## src/rtl/tinyqv_resp_pkg.sv

```systemverilog
// Shared definitions for the TinyQV data responder: access-size codes and FSM states.
package tinyqv_resp_pkg;

    localparam logic [1:0] SIZE_BYTE = 2'b00;
    localparam logic [1:0] SIZE_HALF = 2'b01;
    localparam logic [1:0] SIZE_WORD = 2'b10;

    typedef enum logic [1:0] {
        ST_IDLE    = 2'd0,
        ST_WAIT    = 2'd1,
        ST_RESPOND = 2'd2
    } resp_state_t;

    // Byte lanes touched by a store of the given size at the given byte offset.
    function automatic logic [3:0] store_lanes(input logic [1:0] size, input logic [1:0] offset);
        case (size)
            SIZE_BYTE: store_lanes = 4'b0001 << offset;
            SIZE_HALF: store_lanes = offset[1] ? 4'b1100 : 4'b0011;
            default:   store_lanes = 4'b1111;
        endcase
    endfunction

endpackage

```

## src/rtl/tinyqv_resp_ram.sv

```systemverilog
// Word array with per-byte write enables and asynchronous read; contents survive reset.
module tinyqv_resp_ram #(
    parameter int ADDR_WORDS_LOG2 = 4
) (
    input  logic                       clk,
    input  logic [3:0]                 we,
    input  logic [ADDR_WORDS_LOG2-1:0] waddr,
    input  logic [31:0]                wdata,
    input  logic [ADDR_WORDS_LOG2-1:0] raddr,
    output logic [31:0]                rdata
);

    logic [31:0] mem [2**ADDR_WORDS_LOG2];

    always_ff @(posedge clk) begin
        for (int i = 0; i < 4; i++) begin
            if (we[i]) begin
                mem[waddr][8*i +: 8] <= wdata[8*i +: 8];
            end
        end
    end

    assign rdata = mem[raddr];

endmodule

```

## src/rtl/tinyqv_data_responder.sv

```systemverilog
// Nibble-serial data memory responder for the TinyQV core.
// Optional address/alignment fault checking is enabled by defining TINYQV_RESP_ERR_EN.
module tinyqv_data_responder
    import tinyqv_resp_pkg::*;
#(
    parameter int ADDR_WORDS_LOG2 = 4,
    parameter int LATENCY         = 1
) (
    input  logic        clk,
    input  logic        rstn,
    input  logic [2:0]  counter,
    input  logic        is_load,
    input  logic        is_store,
    input  logic [2:0]  mem_op,
    input  logic [27:0] addr_in,
    input  logic        address_ready,
    input  logic [3:0]  store_data,
    output logic [3:0]  load_data,
    output logic        load_data_ready,
    output logic        access_err
);

    localparam int         WB       = ADDR_WORDS_LOG2;
    localparam logic [1:0] LAT_INIT = 2'(LATENCY);

    resp_state_t   state, state_next;
    logic [1:0]    rounds, rounds_next;
    logic [31:0]   capture, capture_next;
    logic [WB-1:0] ld_idx;
    logic [1:0]    ld_off;
    logic          ld_err;
    logic          latch_load;
    logic          err_next;
    logic          fault;
    logic [3:0]    ram_we;
    logic [31:0]   ram_wdata;
    logic [31:0]   ram_rdata;
    logic [31:0]   shifted;
    logic [1:0]    size;
    logic [WB-1:0] word_idx;
    logic          unused_bits;

    assign size     = mem_op[1:0];
    assign word_idx = addr_in[WB+1:2];

    // The nibble arriving at counter 7 is merged in combinationally so a store commits on that same edge.
    assign capture_next = {store_data, capture[31:4]};

`ifdef TINYQV_RESP_ERR_EN
    assign fault = (addr_in[27:WB+2] != '0)
                || ((size == SIZE_HALF) && addr_in[0])
                || ((size == SIZE_WORD) && (addr_in[1:0] != 2'b00));
    assign unused_bits = mem_op[2];
`else
    assign fault       = 1'b0;
    assign unused_bits = ^{mem_op[2], addr_in[27:WB+2]};
`endif

    always_comb begin
        case (size)
            SIZE_BYTE: ram_wdata = {4{capture_next[7:0]}};
            SIZE_HALF: ram_wdata = {2{capture_next[15:0]}};
            default:   ram_wdata = capture_next;
        endcase
    end

    // Any address presented while a load is in flight is dropped and flagged, in every build.
    always_comb begin
        state_next  = state;
        rounds_next = rounds;
        latch_load  = 1'b0;
        err_next    = 1'b0;
        ram_we      = 4'b0000;
        case (state)
            ST_IDLE: begin
                if (address_ready && is_store) begin
                    err_next = fault;
                    if (!fault && rstn) begin
                        ram_we = store_lanes(size, addr_in[1:0]);
                    end
                end else if (address_ready && is_load) begin
                    err_next    = fault;
                    latch_load  = 1'b1;
                    state_next  = ST_WAIT;
                    rounds_next = LAT_INIT;
                end
            end
            ST_WAIT: begin
                err_next = address_ready;
                if (counter == 3'd7) begin
                    if (rounds <= 2'd1) begin
                        state_next  = ST_RESPOND;
                        rounds_next = 2'd0;
                    end else begin
                        rounds_next = rounds - 2'd1;
                    end
                end
            end
            ST_RESPOND: begin
                err_next = address_ready;
                if (counter == 3'd7) begin
                    state_next = ST_IDLE;
                end
            end
            default: state_next = ST_IDLE;
        endcase
    end

    always_ff @(posedge clk) begin
        if (!rstn) begin
            state      <= ST_IDLE;
            rounds     <= 2'd0;
            access_err <= 1'b0;
        end else begin
            state      <= state_next;
            rounds     <= rounds_next;
            access_err <= err_next;
        end
    end

    always_ff @(posedge clk) begin
        if (is_store) begin
            capture <= capture_next;
        end
        if (latch_load) begin
            ld_idx <= word_idx;
            ld_off <= addr_in[1:0];
            ld_err <= fault;
        end
    end

    tinyqv_resp_ram #(
        .ADDR_WORDS_LOG2(WB)
    ) u_ram (
        .clk   (clk),
        .we    (ram_we),
        .waddr (word_idx),
        .wdata (ram_wdata),
        .raddr (ld_idx),
        .rdata (ram_rdata)
    );

    assign shifted         = ram_rdata >> {ld_off, 3'b000};
    assign load_data_ready = (state == ST_RESPOND);
    assign load_data       = (load_data_ready && !ld_err) ? shifted[{counter, 2'b00} +: 4] : 4'h0;

endmodule
```

## config.mk

```make
export PLATFORM = asap7
export DESIGN_NAME = tinyqv_data_responder
export DESIGN_NICKNAME = d
export VERILOG_FILES = /design/src/rtl/tinyqv_resp_pkg.sv /design/src/rtl/tinyqv_resp_ram.sv /design/src/rtl/tinyqv_data_responder.sv
export SDC_FILE = /design/constraint.sdc
export NUM_CORES = 1
export LEC_CHECK = 0
export ABC_AREA = 1
export BUFFER_PORTS_ARGS = -buffer_cell BUFx2_ASAP7_75t_R
export CORE_MARGIN = 1
export CORE_UTILIZATION = 37
export CORNER = WC
export DETAILED_ROUTE_END_ITERATION = 8
export MAX_ROUTING_LAYER = M5
export PLACE_DENSITY_LB_ADDON = 0.1
export SETUP_SLACK_MARGIN = 20.0
export SYNTH_ARGS = -nofsm -noshare
export SYNTH_HDL_FRONTEND = slang
export SYNTH_SLANG_ARGS = --single-unit
```

## constraint.sdc

```tcl
# times in ps, capacitances in fF
create_clock -name clk -period 922 [get_ports clk]
set_clock_uncertainty 20 [all_clocks]
set_input_delay 230.5 -clock clk [delete_from_list [all_inputs] [get_ports clk]]
set_output_delay 230.5 -clock clk [all_outputs]
set_load 1 [all_outputs]
```

# Yosys cells after proc, flatten, opt, wreduce, memory -nomap -nowiden
# Memories as Yosys holds them, arrays and structs flattened. A register that Yosys moved wholly into a read port is not among the register bits.
# Cells that the tools add are included.
[totals]
regBits = 43
input_bits = 43
romBits = 0
output_inout_bits = 6
elab_cells = 58
mem_bits_rw = 512
memories = 1
latch_bits = 0
[mem_list]
columns = ["name", "words", "width", "read_ports", "rd_clocked_by_memory_dff", "write_ports", "line_no", "source"]
rows = [
  ["u_ram.mem", 16, 32, 1, 1, 1, "tinyqv_resp_ram.sv:13", "logic [31:0] mem [2**ADDR_WORDS_LOG2];"],
]
[classes]
addsub = 1
bitwise_logic = 0
n_shift = 3
n_reduce_logical = 9
muxes = 28
n_eq_ne = 9
n_div = 0
n_lt_le_gt_ge = 1
multipliers = 0
[ops]
columns = ["operator", "count"]
rows = [
  ["one-hot mux 32 bit (2 select lines)", 1],
  ["variable part select 32 x 6 -> 4 bit", 1],
  ["right shift 32 x 5 -> 32 bit", 1],
  ["2-to-1 mux 4 bit", 6],
  ["2-to-1 mux 2 bit", 7],
  ["2-to-1 mux 1 bit", 11],
  ["inequality test 2 bit (second input constant)", 4],
  ["one-hot mux 4 bit (2 select lines)", 1],
  ["one-hot mux 2 bit (3 select lines)", 1],
  ["AND reduction 5 bit", 1],
  ["equality test 2 x 1 -> 1 bit (second input constant)", 2],
  ["logical NOT 2 bit", 2],
  ["one-hot mux 2 bit (2 select lines)", 1],
  ["AND reduction 4 bit", 1],
  ["left shift 1 x 2 -> 4 bit (first input constant)", 1],
  ["equality test 3 bit (second input constant)", 1],
  ["equality test 2 bit (second input constant)", 1],
  ["less-or-equal comparator 2 x 1 -> 1 bit (second input constant)", 1],
  ["logical AND 1 bit", 2],
  ["inequality test 2 x 1 -> 1 bit (second input constant)", 1],
  ["AND reduction 2 bit", 1],
  ["nonzero test 2 bit", 1],
  ["OR reduction 2 bit", 1],
  ["subtractor 2 x 1 -> 2 bit (second input constant)", 1],
]

# Logic depth before layout (Yosys ltp)
# Gate-level depths: netlist (run 1).
[depth]
word_depth = 7
ltp_mapped = 13
depth_no_buf = 11

# Modules after synthesis
# A second synthesis (run 1) with hierarchy kept.
[hier_totals]
hier_cells = 3202
hier_area_um2 = 416.128
[by_module_without_submodules]
columns = ["module", "n_inst", "area_each_um2", "cells_per_inst", "seq_area_each_um2"]
rows = [
  ["tinyqv_resp_ram", 1, 378.482, 2872, 149.299],
  ["tinyqv_data_responder", 1, 37.646, 330, 11.372],
]

# Least setup slack after synthesis (run 1)
# OpenSTA, ideal clock, no wires.
[synth_path]
path_kind = "in2out"
from = "input port counter[0]"
to = "output port load_data[0]"
required_ps = 671.5
cell_stages = 8
path_buffers = 2
arrival_time_ps = 524.8
setup_slack_ps = 146.7
cell_sequence = "BUFx3 -> INVx1 -> BUFx5 -> OAI21x1 -> NOR2x1 -> NOR3x1 -> OAI21x1 -> AOI21x1"
[synth_via]
elab_chain_cells = 2
[synth_lines]
columns = ["element", "line_no", "source"]
rows = [
  ["start, declared", "tinyqv_data_responder.sv:11", "input logic [2:0] counter,"],
  ["variable part select 32 x 6 -> 4 bit", "tinyqv_data_responder.sv:145", "assign load_data = (load_data_ready && !ld_err) ? shifted[{counter, 2'b00} +: 4] : 4'h0;"],
  ["2-to-1 mux 4 bit", "tinyqv_data_responder.sv:145", ""],
  ["end, declared", "tinyqv_data_responder.sv:18", "output logic [3:0] load_data,"],
]
# Every way passes these cells.

==> metrics.md, run 1 <==
| Metric | Value |
|---|---|
| Synth top area cells | `DFFHQNx1, AO21x1, OAI21x1, NOR2x1, AOI21x1` |
| R2R Path Start | `capture[10]$_DFFE_PP_` |
| Leak | `roughly 4900 nW` |
| WHS Path Cells | `1` |
| Num CTS Buffers | `36` |
| Min Tclk post-route | `approximately 930 ps` |
| DR top layer | `M5` |
| Failing checks | `negative setup slack` |
| Cell count of the worst reg-to-reg path | `5` |
| Wire length of the first global-routing pass | `roughly 16,000 um` |
| Path category of the worst min-delay check | `register to register` |
| Hold_ws | `around 58 ps` |
| Flop2flop setup slack | `332 ps` |
| Vias in the first global route | `between 20,000 and 25,000` |
| Synth Flop Type | `DFFHQNx1` |
| Critical Path Sink Type | `output pin` |
| Final WL | `10,800 um` |
| Post-detailed-route count of antenna-violating nets | `0` |
| M4 WL | `776 um` |
| Final Wtd Congestion | `a little over 0.6` |
| CP most frequent cell | `AOI21x1` |
| YS warnings | `1` |
| Nets | `around 3,200` |
| CTS Hold Bufs | `0` |
| Hold path startpoint | `u_ram.mem[13][25]$_DFFE_PP_` |
| Multi-input combinational cell area | `between 200 and 250 um^2` |
| Die span in y | `roughly 35 um` |
| Antenna Diode Count | `0` |
| Largest net degree at the start of global routing | `52` |
| Critical Path AT | `between 600 and 700 ps` |
| Post-synth cell types | `32` |
| R2R Path End | `u_ram.mem[9][30]$_DFFE_PP_` |
| # fillers | `~5,400` |
| Worst Path Required | `672 ps` |
| Peak fanout along the critical path | `21` |
| Syn Area/Cell | `~0.13 um^2` |
| I/O Pins | `49` |
| Post-synth top area share | `between 30% and 40%` |
| Synth area leader | `DFFHQNx1` |
| CTS Sinks | `about 560` |
| RSZ-0062 raised after global routing | `yes` |
| Post-synthesis cell count | `3,280` |
| Residual DRC | `0` |
| Area of the core | `approximately 1100 um^2` |
| Worst-Margin Slew | `approximately 270 ps` |
| CP Launch Type | `register` |
| Slowest stage delay, CP | `between 100 and 150 ps` |
| Tcrit/Tclk final | `101%` |
| Buffers on Ports | `25` |
| Routed wire per std cell | `about 3.1 um` |
| Hold Crit Endpoint | `u_ram.mem[13][25]$_DFFE_PP_` |
| Most common cell after layout, fill and taps aside | `AO21x1` |
| Final setup viols | `4` |
| Die Width | `about 35 um` |
| Design Power | `between 1.5 and 2 mW` |
| WL M2 | `~4600 um` |
| Pwr/cell area | `a little over 4000 nW/um^2` |
| Final worst slack | `-8.18 ps` |
| Syn Nets | `around 3,300` |
| Reg clk slew, reported paths | `23 ps` |
| Vias | `~28,000` |
| Slowest CP cell | `DFFHQNx3` |
| Synth Cell Area | `414 um^2` |
| Critical path class | `register to output pin` |
| Placed inst area | `between 400 and 500 um^2` |
| Number of iterations in the first detailed-routing pass | `4` |
| Root Buffer | `BUFx8` |
| Final Instance Area | `about 430 um^2` |
| Async SR Flop Fraction | `0%` |
| Grt ovf | `0` |
| Storage cell area | `approximately 160 um^2` |
| Max clock buf depth | `3` |
| Layout cell share with drive strength beyond 1 | `13.7%` |
| Worst slew margin | `~16%` |
| Row count | `123` |
| Post-Route Setup TNS | `-23.8 ps` |
| Final hold violations | `0` |
| Worst-path cell chain | `BUFx6f > CKINVDCx16 > BUFx12f > AO21x1 > AOI21x1 > OAI21x1 > AOI21x1 > NOR2x1 > NOR3x1 > OAI21x1 > AOI21x1 > BUFx3` |
| Worst path bufs/invs | `4` |
| Initial Utilization | `roughly 37%` |
| GRT Total Usage | `13.2%` |
| Peak Freq | `about 1100 MHz` |
| Latest clock arrival within the worst-skew pair | `about 140 ps` |
| H-tree depth | `2` |
| Yosys reg bits | `between 500 and 600` |
| VDD IR max | `around 0.0016 V` |
| Detail Placement HPWL | `~6700 um` |
| Die ar. | `~1300 um^2` |
| Seq/Total Area, Yosys | `roughly 40%` |
| Max-cap violations | `0` |
| Status | `finished with violations` |
| Most frequent cells in the layout | `AO21x1, DFFHQNx1, OAI21x1` |
| First-iteration detailed-routing DRC count | `427` |
| Avg Vias per Cell | `7.98` |
| Area delta synth->final | `3.69%` |
| Final Slew Violations | `0` |
| M3 wire len | `between 5000 and 6000 um` |
| CTS tree | `built` |
| Crit path max-delay family | `compound AO/OA/AOI/OAI gates` |
## per-layer routing
layer,track usage [%],up-vias
M1,-,10566
M2,24.7,16085
M3,20.8,1231
M4,2.06,98
M5,1.40,0
M6,-,0
M7,-,-
## stage by stage
stage	instances	util (%)	setup WS (ps)
after floorplan	3280	-	147
after global placement	3403	36.5	70.2
after detailed placement	3403	36.5	69.2
after CTS	3505	38.6	-10.7
after global routing	3506	38.7	-35.2
final	3506	38.7	-8.18
## worst register-to-register path, stage delays in order, from the launching register on
cell and delay, ps:
DFFHQNx1 158, INVx1 117, NAND2x1 57, OA211x2 112, NOR2x1 73, AO21x1 41
## where the power goes
part           internal (mW)  switching (mW)
clock                  0.235           0.208
combinational          0.237           0.353
sequential             0.691          0.0428
## cell families after synthesis
kind of cell              synth area share (%)
buffers and inverters                     9.67
AOI/OAI and AO/OA                         34.6
DFF                                       39.1
and+or+nand+nor                           16.6
xor gates and xnor gates                0.0387
## state kept, by name (all words and copies together), names as in the netlist, named ones only
signal	cells
rounds	2
capture	28
u_ram.mem	512
ld_off	2
ld_idx	4
state	2
access_err	1
## how the worst max path moves through the flow
stage	endpoint	depth (start not counted)
6_report	load_data[1]	12
5_1_grt	load_data[3]	13
4_1_cts	load_data[0]	13
3_5_place_dp	load_data[0]	11
3_3_place_gp	load_data[0]	10
2_1_floorplan	load_data[0]	8
## cell usage after synthesis, types with 2 or more instances
cell type  count
AND2x2        25
AND2x4         4
AND3x1        42
AO21x1       632
AO21x2         3
AOI211x1      16
AOI21x1      208
BUFx12f        6
BUFx2        111
BUFx3        100
BUFx4          4
BUFx4f        28
BUFx5          4
BUFx6f        29
DFFHQNx1     555
INVx1        295
INVx2          2
INVx3          2
NAND2x1      253
NAND2x2       37
NOR2x1       367
NOR3x1         8
OA211x2       10
OA21x2       138
OAI21x1      368
OAI22x1       16
OR2x2          2
OR3x1         11
## timing repair
item                       in CTS  in global routing
gates resized for setup       116                  5
setup endpoints to repair       4                  4
pin swaps                      30                 18
setup buffers                  15                  0
gates cloned                   25                  1
## cell type report
| type | instances | share of cell area [%] |
|---|---|---|
| sequential | 555 | 37.7 |
| clock buffer | 52 | 3.06 |
| timing repair buffer | 133 | 4.07 |
| timing repair inverter | 5 | 0.126 |
| multi-input combinational | 2143 | 49.5 |
| tap | 308 | 2.09 |
| inverter | 300 | 3.22 |
| clock inverter | 10 | 0.234 |
Note: power is estimated with default switching activity, not from simulation.
==> run 2, diff against run 1 <==
Clock period 922 ps to 1060 ps, I/O delays scaled along.
==> run 2 against run 1 <==
  * The run now ends clean
  * Sequential power fell by 13%
  * Sequential share of layout area rose by 0.84 points
  * Utilization down 0.84 points
  * Critical path type unchanged
  * Largest cell class unchanged
  * Highest routed layer unchanged
==> metrics.md, run 2 (same netlist as run 1, synthesis figures left out) <==
| Metric | Value |
|---|---|
| Path category of the worst min-delay check | `register to register` |
| R2R Path Start | `state[0]$_SDFFE_PN0P_` |
| Critical path class | `register to output pin` |
| Min Tclk post-route | `roughly 1000 ps` |
| Peak Freq | `around 1000 MHz` |
| Vias in the first global route | `24,677 (-0.23%)` |
| Worst-Margin Slew | `279 ps (+11.1 ps)` |
| Most common cell after layout, fill and taps aside | `AO21x1` |
| Status | `complete, no violations` |
| Critical Path Sink Type | `output pin` |
| Num CTS Buffers | `35 (-2.8%)` |
| H-tree depth | `2 (unchanged)` |
| Residual DRC | `0 (unchanged)` |
| Latest clock arrival within the worst-skew pair | `139 ps (about the same)` |
| GRT Total Usage | `12.3% (-0.83 points)` |
| RSZ-0062 raised after global routing | `no` |
| Buffers on Ports | `25 (unchanged)` |
| Pwr/cell area | `3590 nW/um^2 (-13%)` |
| Die ar. | `1260 um^2 (unchanged)` |
| Root Buffer | `BUFx8` |
| Largest net degree at the start of global routing | `66 (+27%)` |
| Detail Placement HPWL | `6650 um (-1.4%)` |
| Layout cell share with drive strength beyond 1 | `12.4% (-1.3 points)` |
| Reg clk slew, reported paths | `25 ps (about the same)` |
| Max clock buf depth | `3 (unchanged)` |
| First-iteration detailed-routing DRC count | `455 (+6.6%)` |
| Critical Path AT | `719 ps (+39 ps)` |
| Worst Path Required | `775 ps (+104 ps)` |
| VDD IR max | `0.00140 V (-15%)` |
| Slowest CP cell | `DFFHQNx3` |
| Final Wtd Congestion | `0.618 (+0.96%)` |
| Vias | `27,221 (-2.7%)` |
| Pre-CTS setup slack | `108 ps (+39.1 ps)` |
| Peak fanout along the critical path | `25 (+19%)` |
| Post-Route Setup TNS | `0 ps (+23.8 ps)` |
| Grt ovf | `0 (unchanged)` |
| Row count | `123 (unchanged)` |
| Max-cap violations | `0 (unchanged)` |
| Avg Vias per Cell | `7.86 (-1.5%)` |
| Antenna Diode Count | `0 (unchanged)` |
| Area delta synth->final | `1.44%` |
| Crit path max-delay family | `buffers and inverters` |
| Leak | `4720 nW (-3.9%)` |
| Layout Utilization | `37.8% (-0.84 points)` |
| Nets | `3,173 (-1.4%)` |
| CTS tree | `built` |
| I/O Pins | `49 (unchanged)` |
| Die span in y | `35.5 um (unchanged)` |
| Max reg flops | `512 (unchanged)` |
| Final setup viols | `0 (-4)` |
| Worst path bufs/invs | `4 (unchanged)` |
| Slowest stage delay, CP | `107 ps (-12 ps)` |
| Initial Utilization | `37.3% (unchanged)` |
| Post-detailed-route count of antenna-violating nets | `0 (unchanged)` |
| Number of iterations in the first detailed-routing pass | `4 (unchanged)` |
| Tcrit/Tclk final | `between 90% and 100%` |
| Wire length of the first global-routing pass | `14,800 um (-4.7%)` |
| Routed wire per std cell | `2.93 um (-5.1%)` |
| Hold path startpoint | `u_ram.mem[0][28]$_DFFE_PP_` |
| Worst-path cell chain | `BUFx6f > INVx11 > BUFx6f > OA21x2 > OAI21x1 > AOI21x1 > OAI21x1 > NAND2x1 > NAND2x1 > NAND2x1 > AOI21x1 > AOI21x1 > BUFx2` |
| Final Slew Violations | `0 (unchanged)` |
| Final worst slack | `56.0 ps (+64.2 ps)` |
| Worst slew margin | `12.8% (-3.5 points)` |
| Most frequent cells in the layout | `AO21x1, DFFHQNx1, OAI21x1` |
| Design Power | `1.51 mW (-15%)` |
| Final hold violations | `0 (unchanged)` |
| CP Launch Type | `register` |
| CTS Sinks | `555 (unchanged)` |
| Die Width | `35.5 um (unchanged)` |
| Final WL | `10,100 um (-6.2%)` |
| Area of the core | `1110 um^2 (unchanged)` |
| Biggest register | `u_ram.mem` |
| Top flop regs | `u_ram.mem (512), capture (28), ld_idx (4)` |
| # fillers | `5,387 (+0.15%)` |
-- run 2: routing by layer --
layer / global-route usage [%] / wire (um) / vias up
M2: 23.7 / 4510 / 15633
M5: 1.52 / 181 / 0
M3: 19.3 / 4900 / 1016
M7: - / 0 / -
M4: 1.47 / 549 / 93
M1: - / - / 10479
M6: - / 0 / 0
-- run 2: path summary, 6_finish.rpt --
check	endpoint	slack [ps]	cells past startpoint
worst max-delay path	load_data[2]	56	13
worst min-delay path	u_ram.mem[0][28]$_DFFE_PP_	58	1
worst max register to register	u_ram.mem[5][31]$_DFFE_PP_	450	5
worst min register to register	u_ram.mem[0][28]$_DFFE_PP_	58	1
-- run 2: power by group --
group	switching (mW)	internal, mW
logic	0.292	0.178
clock network	0.178	0.217
registers	0.0363	0.601
total	0.507	0.996
-- run 2: timing repair --
item / CTS / global route
gates cloned: 1 / 1
setup buffers: 2 / 2
hold buffers: 0 / 0
resized for setup: 9 / 14
setup endpoints to repair: 4 / 4
-- run 2: cell type report --
type                            instances  area, um^2  share of cell area, %
Multi-Input combinational cell       2143         212                   50.5
Sequential cell                       555         162                   38.6
Clock buffer                           54        14.0                   3.33
Inverter                              300        13.6                   3.23
Tap cell                              308        8.98                   2.14
Timing Repair Buffer                   93        8.54                   2.03
Clock inverter                          8       0.627                  0.149
Timing Repair inverter                  2       0.175                 0.0417
-- run 2: per-stage QoR --
stage	area [um^2]	hold slack [ps]	std cells
after floorplan	414	54.6	3280
after global placement	404	56.3	3395
after detailed placement	404	57.8	3395
after CTS	419	57.9	3460
after global routing	420	58.6	3463
final	420	57.7	3463
